===== config.mk =====
export PLATFORM = asap7
export DESIGN_NAME = rv_dm_ctrl
export DESIGN_NICKNAME = d
export VERILOG_FILES = /design/src/rtl/rv_defs.sv /design/src/rtl/rv_dm_lane_gen.sv /design/src/rtl/rv_dm_ctrl.sv
export SDC_FILE = /design/constraint.sdc
export NUM_CORES = 1
export LEC_CHECK = 0
export BUFFER_PORTS_ARGS = -buffer_cell BUFx2_ASAP7_75t_R
export CAP_MARGIN = 0
export CORE_MARGIN = 0.5
export CORE_UTILIZATION = 30
export CORNER = TC
export DETAILED_ROUTE_END_ITERATION = 10
export REMOVE_ABC_BUFFERS = 1
export SLEW_MARGIN = 20
export SYNTH_ARGS = -nofsm -noshare
export SYNTH_HDL_FRONTEND = slang
export SYNTH_SLANG_ARGS = --single-unit

===== constraint.sdc =====
# times in ps, capacitances in fF
create_clock -name clk_i -period 660 [get_ports clk_i]
set_input_delay 132 -clock clk_i [delete_from_list [all_inputs] [get_ports clk_i]]
set_output_delay 132 -clock clk_i [all_outputs]
set_load 5 [all_outputs]

===== src/rtl/rv_defs.sv =====
// Shared definitions for the data-memory path: load/store function codes,
// sequencer states and byte-select constants.
package rv_defs;

    // Load/store width codes (funct3-style): bit 2 = unsigned, [1:0] = size
    localparam logic [2:0] LDST_B  = 3'b000;
    localparam logic [2:0] LDST_H  = 3'b001;
    localparam logic [2:0] LDST_L  = 3'b010;
    localparam logic [2:0] LDST_BU = 3'b100;
    localparam logic [2:0] LDST_HU = 3'b101;

    typedef enum logic [1:0] {
        StIdle,
        StLoadWait,
        StStoreWait,
        StResp
    } dm_state_e;

    localparam logic [3:0] DM_SEL_B0 = 4'b0001;
    localparam logic [3:0] DM_SEL_H0 = 4'b0011;
    localparam logic [3:0] DM_SEL_H1 = 4'b1100;
    localparam logic [3:0] DM_SEL_W  = 4'b1111;

endpackage


===== src/rtl/rv_dm_lane_gen.sv =====
// Combinational byte-lane generator: byte enables, lane-replicated store data
// and misalignment flag from access width and low address bits.
module rv_dm_lane_gen
    import rv_defs::*;
(
    input  logic [2:0]  i_fun,
    input  logic [1:0]  i_addr,
    input  logic [31:0] i_wdata,
    output logic [3:0]  o_sel,
    output logic [31:0] o_data,
    output logic        o_misaligned
);

    always_comb begin
        o_sel        = DM_SEL_W;
        o_data       = i_wdata;
        o_misaligned = 1'b0;
        case (i_fun)
            LDST_B, LDST_BU: begin
                o_sel  = DM_SEL_B0 << i_addr;
                o_data = {4{i_wdata[7:0]}};
            end
            LDST_H, LDST_HU: begin
                o_sel        = i_addr[1] ? DM_SEL_H1 : DM_SEL_H0;
                o_data       = {2{i_wdata[15:0]}};
                o_misaligned = i_addr[0];
            end
            // Word and any unassigned code are treated as a full-word access
            default: o_misaligned = |i_addr;
        endcase
    end

endmodule


===== src/rtl/rv_dm_ctrl.sv =====
// Data-memory access sequencer: issues one load/store per request, waits for
// bus completion or timeout, and hands raw load data to writeback.
module rv_dm_ctrl
    import rv_defs::*;
#(
    parameter int unsigned TIMEOUT_CYCLES = 255,
    parameter int unsigned CNT_WIDTH      = 16
) (
    input  logic        clk_i,
    input  logic        rst_n_i,
    input  logic        x_req_i,
    input  logic        x_load_i,
    input  logic [2:0]  x_fun_i,
    input  logic [31:0] x_addr_i,
    input  logic [31:0] x_wdata_i,
    input  logic        w_stall_i,
    output logic [31:0] dm_addr_o,
    output logic [31:0] dm_data_s_o,
    output logic [3:0]  dm_sel_o,
    output logic        dm_load_o,
    output logic        dm_store_o,
    input  logic [31:0] dm_data_l_i,
    input  logic        dm_load_done_i,
    input  logic        dm_store_done_i,
    output logic [31:0] dm_data_l_o,
    output logic        dm_valid_l_o,
    output logic        stall_req_o,
    output logic        exc_misaligned_o,
    output logic        exc_bus_err_o
);

    localparam logic [CNT_WIDTH-1:0] TIMEOUT_LAST = CNT_WIDTH'(TIMEOUT_CYCLES - 1);

    dm_state_e            r_state, w_state_nxt;
    logic [CNT_WIDTH-1:0] r_cnt, w_cnt_nxt;
    logic [29:0]          r_addr;
    logic [3:0]           r_sel;
    logic [31:0]          r_wdata;
    logic [31:0]          r_rdata;
    logic                 r_exc_mis;
    logic                 r_exc_bus;

    logic [3:0]  w_sel;
    logic [31:0] w_data;
    logic        w_mis;
    logic        w_accept;
    logic        w_capture;
    logic        w_mis_pulse;
    logic        w_bus_err;

    rv_dm_lane_gen u_lane_gen (
        .i_fun        (x_fun_i),
        .i_addr       (x_addr_i[1:0]),
        .i_wdata      (x_wdata_i),
        .o_sel        (w_sel),
        .o_data       (w_data),
        .o_misaligned (w_mis)
    );

    always_comb begin
        w_state_nxt = r_state;
        w_cnt_nxt   = r_cnt;
        w_accept    = 1'b0;
        w_capture   = 1'b0;
        w_mis_pulse = 1'b0;
        w_bus_err   = 1'b0;
        case (r_state)
            StIdle: begin
                if (x_req_i) begin
                    if (w_mis) begin
                        w_mis_pulse = 1'b1;
                    end else begin
                        w_accept    = 1'b1;
                        w_cnt_nxt   = '0;
                        w_state_nxt = x_load_i ? StLoadWait : StStoreWait;
                    end
                end
            end
            StLoadWait: begin
                // Completion has priority over a timeout in the same cycle
                if (dm_load_done_i) begin
                    w_capture   = 1'b1;
                    w_state_nxt = StResp;
                end else if (r_cnt == TIMEOUT_LAST) begin
                    w_bus_err   = 1'b1;
                    w_state_nxt = StIdle;
                end else begin
                    w_cnt_nxt = r_cnt + CNT_WIDTH'(1);
                end
            end
            StStoreWait: begin
                if (dm_store_done_i) begin
                    w_state_nxt = StIdle;
                end else if (r_cnt == TIMEOUT_LAST) begin
                    w_bus_err   = 1'b1;
                    w_state_nxt = StIdle;
                end else begin
                    w_cnt_nxt = r_cnt + CNT_WIDTH'(1);
                end
            end
            StResp: begin
                if (!w_stall_i) begin
                    w_state_nxt = StIdle;
                end
            end
            default: w_state_nxt = StIdle;
        endcase
    end

    always_ff @(posedge clk_i or negedge rst_n_i) begin
        if (!rst_n_i) begin
            r_state   <= StIdle;
            r_cnt     <= '0;
            r_addr    <= '0;
            r_sel     <= '0;
            r_wdata   <= '0;
            r_rdata   <= '0;
            r_exc_mis <= 1'b0;
            r_exc_bus <= 1'b0;
        end else begin
            r_state   <= w_state_nxt;
            r_cnt     <= w_cnt_nxt;
            r_exc_mis <= w_mis_pulse;
            r_exc_bus <= w_bus_err;
            if (w_accept) begin
                r_addr  <= x_addr_i[31:2];
                r_sel   <= w_sel;
                r_wdata <= w_data;
            end
            if (w_capture) begin
                r_rdata <= dm_data_l_i;
            end
        end
    end

    assign dm_addr_o        = {r_addr, 2'b00};
    assign dm_data_s_o      = r_wdata;
    assign dm_sel_o         = r_sel;
    assign dm_load_o        = (r_state == StLoadWait);
    assign dm_store_o       = (r_state == StStoreWait);
    assign dm_data_l_o      = r_rdata;
    assign dm_valid_l_o     = (r_state == StResp);
    assign exc_misaligned_o = r_exc_mis;
    assign exc_bus_err_o    = r_exc_bus;
    assign stall_req_o      = ((r_state == StIdle) && x_req_i && !w_mis)
                              || dm_load_o || dm_store_o;

endmodule


===== asap7_excerpts/config.mk =====
# Some lines of asap7/config.mk
# The design's config.mk overrides what is set with ?=.
export DONT_USE_CELLS          = *x1p*_ASAP7* *xp*_ASAP7*
export DONT_USE_CELLS          += SDF* ICG*
export IO_PLACER_H             ?= M4
export IO_PLACER_V             ?= M5
export MIN_ROUTING_LAYER       ?= M2
export MIN_CLK_ROUTING_LAYER   ?= M4
export MAX_ROUTING_LAYER       ?= M7

===== asap7_excerpts/tech.lef =====
# Some lines of asap7/lef/asap7_tech_1x_201209.lef
LAYER M2
  TYPE ROUTING ;
  DIRECTION HORIZONTAL ;
  WIDTH 0.018 ;
  PITCH 0.045 0.036 ;
END M2
LAYER M3
  TYPE ROUTING ;
  DIRECTION VERTICAL ;
  PITCH 0.036 ;
  WIDTH 0.018 ;
END M3
LAYER M4
  TYPE ROUTING ;
  DIRECTION HORIZONTAL ;
  PITCH 0.048 ;
  WIDTH 0.024 ;
END M4
LAYER M5
  TYPE ROUTING ;
  DIRECTION VERTICAL ;
  PITCH 0.048 ;
  WIDTH 0.024 ;
END M5
LAYER M6
  TYPE ROUTING ;
  DIRECTION HORIZONTAL ;
  PITCH 0.064 ;
  WIDTH 0.032 ;
END M6
LAYER M7
  TYPE ROUTING ;
  DIRECTION VERTICAL ;
  PITCH 0.064 ;
  WIDTH 0.032 ;
  TYPE ROUTING ;
  DIRECTION VERTICAL ;
END M7
# Some lines of asap7/lef/asap7sc7p5t_28_R_1x_220121a.lef
SITE asap7sc7p5t
  CLASS CORE ;
  SIZE 0.054 BY 0.270 ;
END asap7sc7p5t

===== asap7_excerpts/setRC.tcl =====
# Some lines of asap7/setRC.tcl
# kohm/um and fF/um, for estimates until the routed wires are extracted.
set_layer_rc -layer M2 -resistance 4.62311E-02 -capacitance 1.84542E-01
set_layer_rc -layer M3 -resistance 3.63251E-02 -capacitance 1.53955E-01
set_layer_rc -layer M4 -resistance 2.03083E-02 -capacitance 1.89434E-01
set_layer_rc -layer M5 -resistance 1.93005E-02 -capacitance 1.71593E-01
set_layer_rc -layer M6 -resistance 1.18619E-02 -capacitance 1.76146E-01
set_layer_rc -layer M7 -resistance 1.25311E-02 -capacitance 1.47030E-01
set_wire_rc -signal -resistance 3.23151E-02 -capacitance 1.73323E-01
set_wire_rc -clock -resistance 5.13971E-02 -capacitance 1.44549E-01

===== asap7_excerpts/cells.lib =====
/* Parts of the Liberty data used for synthesis and timing (excerpt, values as in the source). It
   holds, for a selection of cell families, the type with the most total area after synthesis. It
   also covers part of the worst setup path after layout. Some of that path's arcs have their delay
   table, with only the index points near the path's slews and loads. Of an arc's conditions, only
   those that set its delay on the path are kept. Units and nominal conditions, the same in each
   file, are given once. Everything else is left out. */
/* asap7/lib/NLDM/asap7sc7p5t_AO_RVT_TT_nldm_211120.lib.gz */
library (asap7sc7p5t_AO_RVT_TT_nldm_211120) {
  delay_model : table_lookup;
  capacitive_load_unit (1,ff);
  leakage_power_unit : "1pW";
  time_unit : "1ps";
  voltage_unit : "1V";
  input_threshold_pct_fall : 50;
  input_threshold_pct_rise : 50;
  nom_temperature : 25;
  nom_voltage : 0.7;
  output_threshold_pct_fall : 50;
  output_threshold_pct_rise : 50;
  slew_lower_threshold_pct_fall : 10;
  slew_lower_threshold_pct_rise : 10;
  slew_upper_threshold_pct_fall : 90;
  slew_upper_threshold_pct_rise : 90;
  operating_conditions (PVT_0P7V_25C) {
    process : 1;
    temperature : 25;
    voltage : 0.7;
  }
  lu_table_template (delay_template_7x7_x1) {
    variable_1 : input_net_transition;
    variable_2 : total_output_net_capacitance;
  }
  cell (AO21x1_ASAP7_75t_R) {
    area : 0.08748;
    leakage_power () {
      value : 121.333;
    }
    pin (Y) {
      direction : output;
      function : "(A1 * A2) + (B)";
      max_capacitance : 46.08;
      timing () {
        related_pin : "A2";
        timing_sense : positive_unate;
        timing_type : combinational;
        cell_rise (delay_template_7x7_x1) {
          index_1 ("20, 40, 80");
          index_2 ("1.44, 2.88");
          values ( \
            "24.5057, 30.5382", \
            "28.6033, 34.7902", \
            "34.2057, 40.339" \
          );
        }
        cell_fall (delay_template_7x7_x1) {
          index_1 ("40, 80, 160");
          index_2 ("0.72, 1.44, 2.88, 5.76");
          values ( \
            "28.2761, 31.4172, 36.8163, 46.514", \
            "35.1346, 38.3814, 43.853, 53.7463", \
            "44.605, 48.0888, 53.7249, 63.6852" \
          );
        }
      }
    }
    pin (A1) {
      direction : input;
      capacitance : 0.556025;
      rise_capacitance : 0.556025;
      fall_capacitance : 0.547479;
    }
    pin (A2) {
      direction : input;
      capacitance : 0.57002;
      rise_capacitance : 0.57002;
      fall_capacitance : 0.56961;
    }
    pin (B) {
      direction : input;
      capacitance : 0.570737;
      rise_capacitance : 0.56451;
      fall_capacitance : 0.570737;
    }
  }
}
/* asap7/lib/NLDM/asap7sc7p5t_INVBUF_RVT_TT_nldm_220122.lib.gz */
library (asap7sc7p5t_INVBUF_RVT_TT_nldm_211120) {
  lu_table_template (delay_template_7x7_x1) {
    variable_1 : input_net_transition;
    variable_2 : total_output_net_capacitance;
  }
  cell (BUFx2_ASAP7_75t_R) {
    area : 0.0729;
    pin (Y) {
      direction : output;
      function : "A";
      max_capacitance : 92.16;
      timing () {
        related_pin : "A";
        timing_sense : positive_unate;
        timing_type : combinational;
        cell_rise (delay_template_7x7_x1) {
          index_1 ("5, 10, 20");
          index_2 ("2.88, 5.76, 11.52");
          values ( \
            "20.4947, 26.5415, 38.1179", \
            "22.2233, 28.3809, 39.8884", \
            "25.515, 31.5351, 43.0399" \
          );
        }
        cell_fall (delay_template_7x7_x1) {
          index_1 ("10, 20, 40");
          index_2 ("2.88, 5.76");
          values ( \
            "23.2247, 28.4881", \
            "26.8191, 32.0155", \
            "33.4216, 38.7057" \
          );
        }
      }
    }
    pin (A) {
      direction : input;
      capacitance : 0.534279;
      rise_capacitance : 0.534279;
      fall_capacitance : 0.53423;
    }
  }
  cell (INVx1_ASAP7_75t_R) {
    area : 0.04374;
    leakage_power () {
      value : 51.1588;
    }
    pin (Y) {
      direction : output;
      function : "!A";
      max_capacitance : 46.08;
    }
    pin (A) {
      direction : input;
      capacitance : 0.619928;
      rise_capacitance : 0.619928;
      fall_capacitance : 0.619647;
    }
  }
}
/* asap7/lib/NLDM/asap7sc7p5t_OA_RVT_TT_nldm_211120.lib.gz */
library (asap7sc7p5t_OA_RVT_TT_nldm_211120) {
  lu_table_template (delay_template_7x7_x1) {
    variable_1 : input_net_transition;
    variable_2 : total_output_net_capacitance;
  }
  cell (OA21x2_ASAP7_75t_R) {
    area : 0.10206;
    pin (Y) {
      direction : output;
      function : "(A1 * B) + (A2 * B)";
      max_capacitance : 92.16;
      timing () {
        related_pin : "B";
        timing_sense : positive_unate;
        timing_type : combinational;
        when : "(A1 * !A2)";
        cell_fall (delay_template_7x7_x1) {
          index_1 ("10, 20, 40, 80");
          index_2 ("1.44, 2.88");
          values ( \
            "18.7101, 21.695", \
            "22.3075, 25.2924", \
            "28.3945, 31.4929", \
            "36.7889, 40.1235" \
          );
        }
      }
    }
    pin (A1) {
      direction : input;
      capacitance : 0.554684;
      rise_capacitance : 0.547145;
      fall_capacitance : 0.554684;
    }
    pin (A2) {
      direction : input;
      capacitance : 0.584891;
      rise_capacitance : 0.583924;
      fall_capacitance : 0.584891;
    }
    pin (B) {
      direction : input;
      capacitance : 0.572654;
      rise_capacitance : 0.572654;
      fall_capacitance : 0.565111;
    }
  }
  cell (OAI21x1_ASAP7_75t_R) {
    area : 0.11664;
    pin (Y) {
      direction : output;
      function : "(!A1 * !A2) + (!B)";
      max_capacitance : 46.08;
      timing () {
        related_pin : "B";
        timing_sense : negative_unate;
        timing_type : combinational;
        when : "(!A1 * A2)";
        cell_fall (delay_template_7x7_x1) {
          index_1 ("20, 40");
          index_2 ("11.52, 23.04, 46.08");
          values ( \
            "44.0847, 76.5652, 142.019", \
            "50.7779, 83.1818, 148.368" \
          );
        }
      }
    }
    pin (A1) {
      direction : input;
      capacitance : 1.1124;
      rise_capacitance : 1.1124;
      fall_capacitance : 1.09705;
    }
    pin (A2) {
      direction : input;
      capacitance : 0.952497;
      rise_capacitance : 0.952497;
      fall_capacitance : 0.952422;
    }
    pin (B) {
      direction : input;
      capacitance : 1.25069;
      rise_capacitance : 1.24855;
      fall_capacitance : 1.25069;
    }
  }
}
/* asap7/lib/NLDM/asap7sc7p5t_SEQ_RVT_TT_nldm_220123.lib */
library (asap7sc7p5t_SEQ_RVT_TT_nldm_220123) {
  cell (DFFASRHQNx1_ASAP7_75t_R) {
    area : 0.37908;
    leakage_power () {
      value : 288.555;
    }
    pin (QN) {
      direction : output;
      function : "IQN";
      max_capacitance : 46.08;
    }
    pin (CLK) {
      direction : input;
      capacitance : 0.462899;
      rise_capacitance : 0.462899;
      fall_capacitance : 0.461096;
    }
    pin (D) {
      direction : input;
      capacitance : 0.561679;
      rise_capacitance : 0.561679;
      fall_capacitance : 0.558755;
    }
    pin (RESETN) {
      direction : input;
      capacitance : 0.73979;
      rise_capacitance : 0.73979;
      fall_capacitance : 0.737324;
    }
    pin (SETN) {
      direction : input;
      capacitance : 1.07945;
      rise_capacitance : 1.07724;
      fall_capacitance : 1.07945;
    }
    ff (IQN,IQNN) {
      clear : "!SETN";
      clocked_on : "CLK";
      next_state : "!D";
      preset : "!RESETN";
    }
  }
}

# Cells and area after synthesis, for the excerpt's cell types
[synth_cell_usage]
columns = ["cell_type", "n", "area_um2"]
rows = [
  ["DFFASRHQNx1", 118, 44.731],
  ["AO21x1", 83, 7.261],
  ["INVx1", 132, 5.774],
  ["OA21x2", 29, 2.960],
  ["BUFx2", 28, 2.041],
  ["OAI21x1", 3, 0.350],
  ["other types (29)", 253, 26.988],
  ["all cells", 646, 90.104],
]

# Worst setup path after layout, arc by arc
# Loads are pin plus wire capacitance. Wire resistance can move a delay away from a plain table lookup.
[layout_launch]
path_type = "input-to-output"
port_arrival_ps = 132.0
[layout_path_arcs]
columns = ["cell_type", "arc", "edge_in_out", "wire_delay_in_ps", "input_slew_ps", "load_cap_fF", "cell_delay_ps", "t_out_ps"]
rows = [
  ["BUFx2", "A->Y", "rise->rise", 0.1, 0.2, 4.60, 22.2, 154.2],
  ["AO21x1", "A2->Y", "rise->rise", 0.2, 24.7, 1.83, 27.1, 181.5],
  ["OAI21x1", "B->Y", "rise->fall", 0.1, 20.9, 18.11, 59.9, 241.5],
  ["AO21x1", "A2->Y", "fall->fall", 5.1, 125.4, 1.99, 45.9, 292.6],
  ["OA21x2", "B->Y", "fall->fall", 0.1, 20.9, 0.79, 21.2, 313.9],
  ["BUFx2", "A->Y", "fall->fall", 0.1, 11.0, 5.20, 27.5, 341.5],
]
[layout_capture]
t_arrival_ps = 342.0
t_required_ps = 528.0
setup_slack_ps = 186.0

==> results.cfg <==
[cts]
cts_made_buffers = 17
clk_pin_slew_ps = 14
cts_root_buf = BUFx4
cts_setup_buffers = 0
clkSinkCount = 118
cts_resized = 0
clock_latency_ps = 84
cts_tree = done
htreeDepth = 4
clock_path_buffers = 2
hold_buffers = 0

[detailed_routing]
wl_m3_um = 929
drc_errors = 0
ant_nets = 0
wl_um = 2000
drt_iter0_markers = 116
dr.pass1.iters = 4
vias_per_cell = 6.27
m4WireLength_um = 177
wl_m2_um = 782
highest_layer = M5
via_count = 6889
wl_per_cell_um = 1.82

[sta]
fin_ws_ps = 186
finalSetupTns_ps = 0
finalMaxSlewViolations = 0
slew_headroom_pct = 32.4
finalSetupViolations = 0
min_period_ps = 474
clock.fmax_mhz = 2110
skew_ps = 5.43
rsz0062_at_grt = no
finalHoldViolCount = 0
final.period_utilization_pct = 71.8
worstMarginPinSlew_ps = 216

[cells_and_area]
num_antenna_cells = 0
regArea_um2 = 44.7
fin_util_pct = 39.1
area_delta_synth_final_pct = 29.4
drive_above_1_share_pct = 35.7
stdcell_area_um2 = 117
finalNetCount = 1064
multiInputGateArea_um2 = 35.8
final_cell_mix = BUFx2 (208), INVx1 (132), DFFASRHQNx1 (118), TIEHIx1 (118), AO21x1 (83)
fillers = 1572
final_common_cell = BUFx2

[global_route]
grt_overflow = 0
grt_pass1_vias = 6434
grt_use_total_pct = 7.37
grt_max_degree = 67
grt_pass1_wl_um = 3180

[place]
port_buffers = 208
gp_congestion = 0.549
placed_area_um2 = 111
pre_cts_ws_ps = 181
dp_hpwl_um = 1410

[setup_path]
crit_type = in2out
critPathLaunchType = input port
critPathArrivalTime_ps = 342
worstPathMaxFanout = 21
crit_required_ps = 528
end_kind = output port

[die]
row_count = 64
die_w_um = 18.3
die_area_um2 = 336
start_util_pct = 30.2
die_h_um = 18.3
io_pins = 212
core_um2 = 299

[synthesis]
ys_seq_area_share_pct = 49.6
async_flop_share_pct = 100
syn-cell-area_um2 = 90.1
synth_area_per_cell_um2 = 0.139
synth_flop_cell = DFFASRHQNx1
synth_cell_types = 35
ys_ff_latch = 118
yosys_warnings = 1
syn_inst = 646

[power_and_ir_drop]
irDropWorstVdd_uv = 2250
power_mw = 1.20
powerDensity_nw_per_um2 = 10300
leakage_nw = 78.3

[run_status]
status = finished clean

[worst_hold_path]
worstHoldPathType = in2async

[job]
drv_cap = 0
[flip-flops by register name, indices dropped and copies added, names as in the netlist]
register,flops
r_cnt,16
dm_data_s_o,32
exc_misaligned_o,1
dm_sel_o,4
dm_data_l_o,32
r_addr,30
exc_bus_err_o,1
r_state,2
[worst max-delay path, stage by stage]
cell     delay, ps
BUFx2           22
AO21x1          27
OAI21x1         60
AO21x1          46
OA21x2          21
BUFx2           28
[routing by layer]
layer	vias up	track usage [%]
M1	2603	-
M2	3729	16.8
M3	416	14.0
M4	141	2.36
M5	0	3.17
M6	0	0
M7	-	0
[cell type report]
| class | count | area share, % |
|---|---|---|
| Clock buffer | 23 | 3.83 |
| Clock inverter | 9 | 0.638 |
| Inverter | 136 | 5.15 |
| Multi-Input combinational cell | 350 | 30.7 |
| Sequential cell | 118 | 38.4 |
| Tap cell | 128 | 3.20 |
| Tie cell | 120 | 4.50 |
| Timing Repair Buffer | 215 | 13.6 |
[final timing paths]
| kind | from | end | slack, ps | cells past startpoint |
|---|---|---|---|---|
| min reg2reg | dm_data_s_o[30] | dm_data_s_o[30] | 58 | 1 |
| max reg2reg | r_state[1] | dm_data_s_o[28] | 314 | 5 |
| min in group clk_i | dm_data_s_o[30] | dm_data_s_o[30] | 58 | 1 |
| max in group asynchronous | rst_n_i | dm_data_s_o[14] | 440 | 2 |
| min | rst_n_i | dm_data_s_o[30] | 57 | 1 |
| max | x_addr_i[0] | stall_req_o | 186 | 6 |
[Yosys cell counts (2+ instances only)]
master | count | area share [%]
AND3x1 | 41 | 4.0
DFFASRHQNx1 | 118 | 50
AO21x1 | 83 | 8.1
BUFx3 | 9 | 0.87
OA211x2 | 21 | 2.7
OA21x2 | 29 | 3.3
OR3x1 | 21 | 2.0
OR4x1 | 6 | 0.68
BUFx12f | 2 | 0.58
AND5x1 | 2 | 0.26
AOI21x1 | 16 | 2.1
OAI21x1 | 3 | 0.39
INVx1 | 132 | 6.4
AND2x2 | 9 | 0.87
OR2x2 | 11 | 1.1
NAND2x1 | 26 | 2.5
OA31x2 | 10 | 2.4
NOR2x1 | 44 | 4.3
AND4x1 | 5 | 0.57
AO32x1 | 4 | 0.52
BUFx2 | 28 | 2.3
INVx2 | 4 | 0.26
AO31x2 | 10 | 2.6
[through the flow]
stage / cells / hold WS, ps
after floorplan: 724 / 56.0
after global placement: 1067 / 57.4
after detailed placement: 1067 / 58.0
after CTS: 1099 / 58.0
after global routing: 1099 / 59.2
final: 1099 / 57.2
[power by group]
group	leakage, nW	total, mW	switching (mW)	internal, mW
Clock	7.48	0.238	0.0939	0.145
Sequential	20.3	0.388	0.0557	0.333
Combinational	50.6	0.575	0.350	0.225
Total	78.3	1.20	0.500	0.702
[kinds of logic after synthesis]
family	synth area share, %
flip-flops	49.6
XOR/XNOR	0.178
AO/OA/AOI/OAI	22.7
AND/OR/NAND/NOR	16.8
buffers and inverters	10.6
other	0.0971
(Power assumes the default switching activity.)
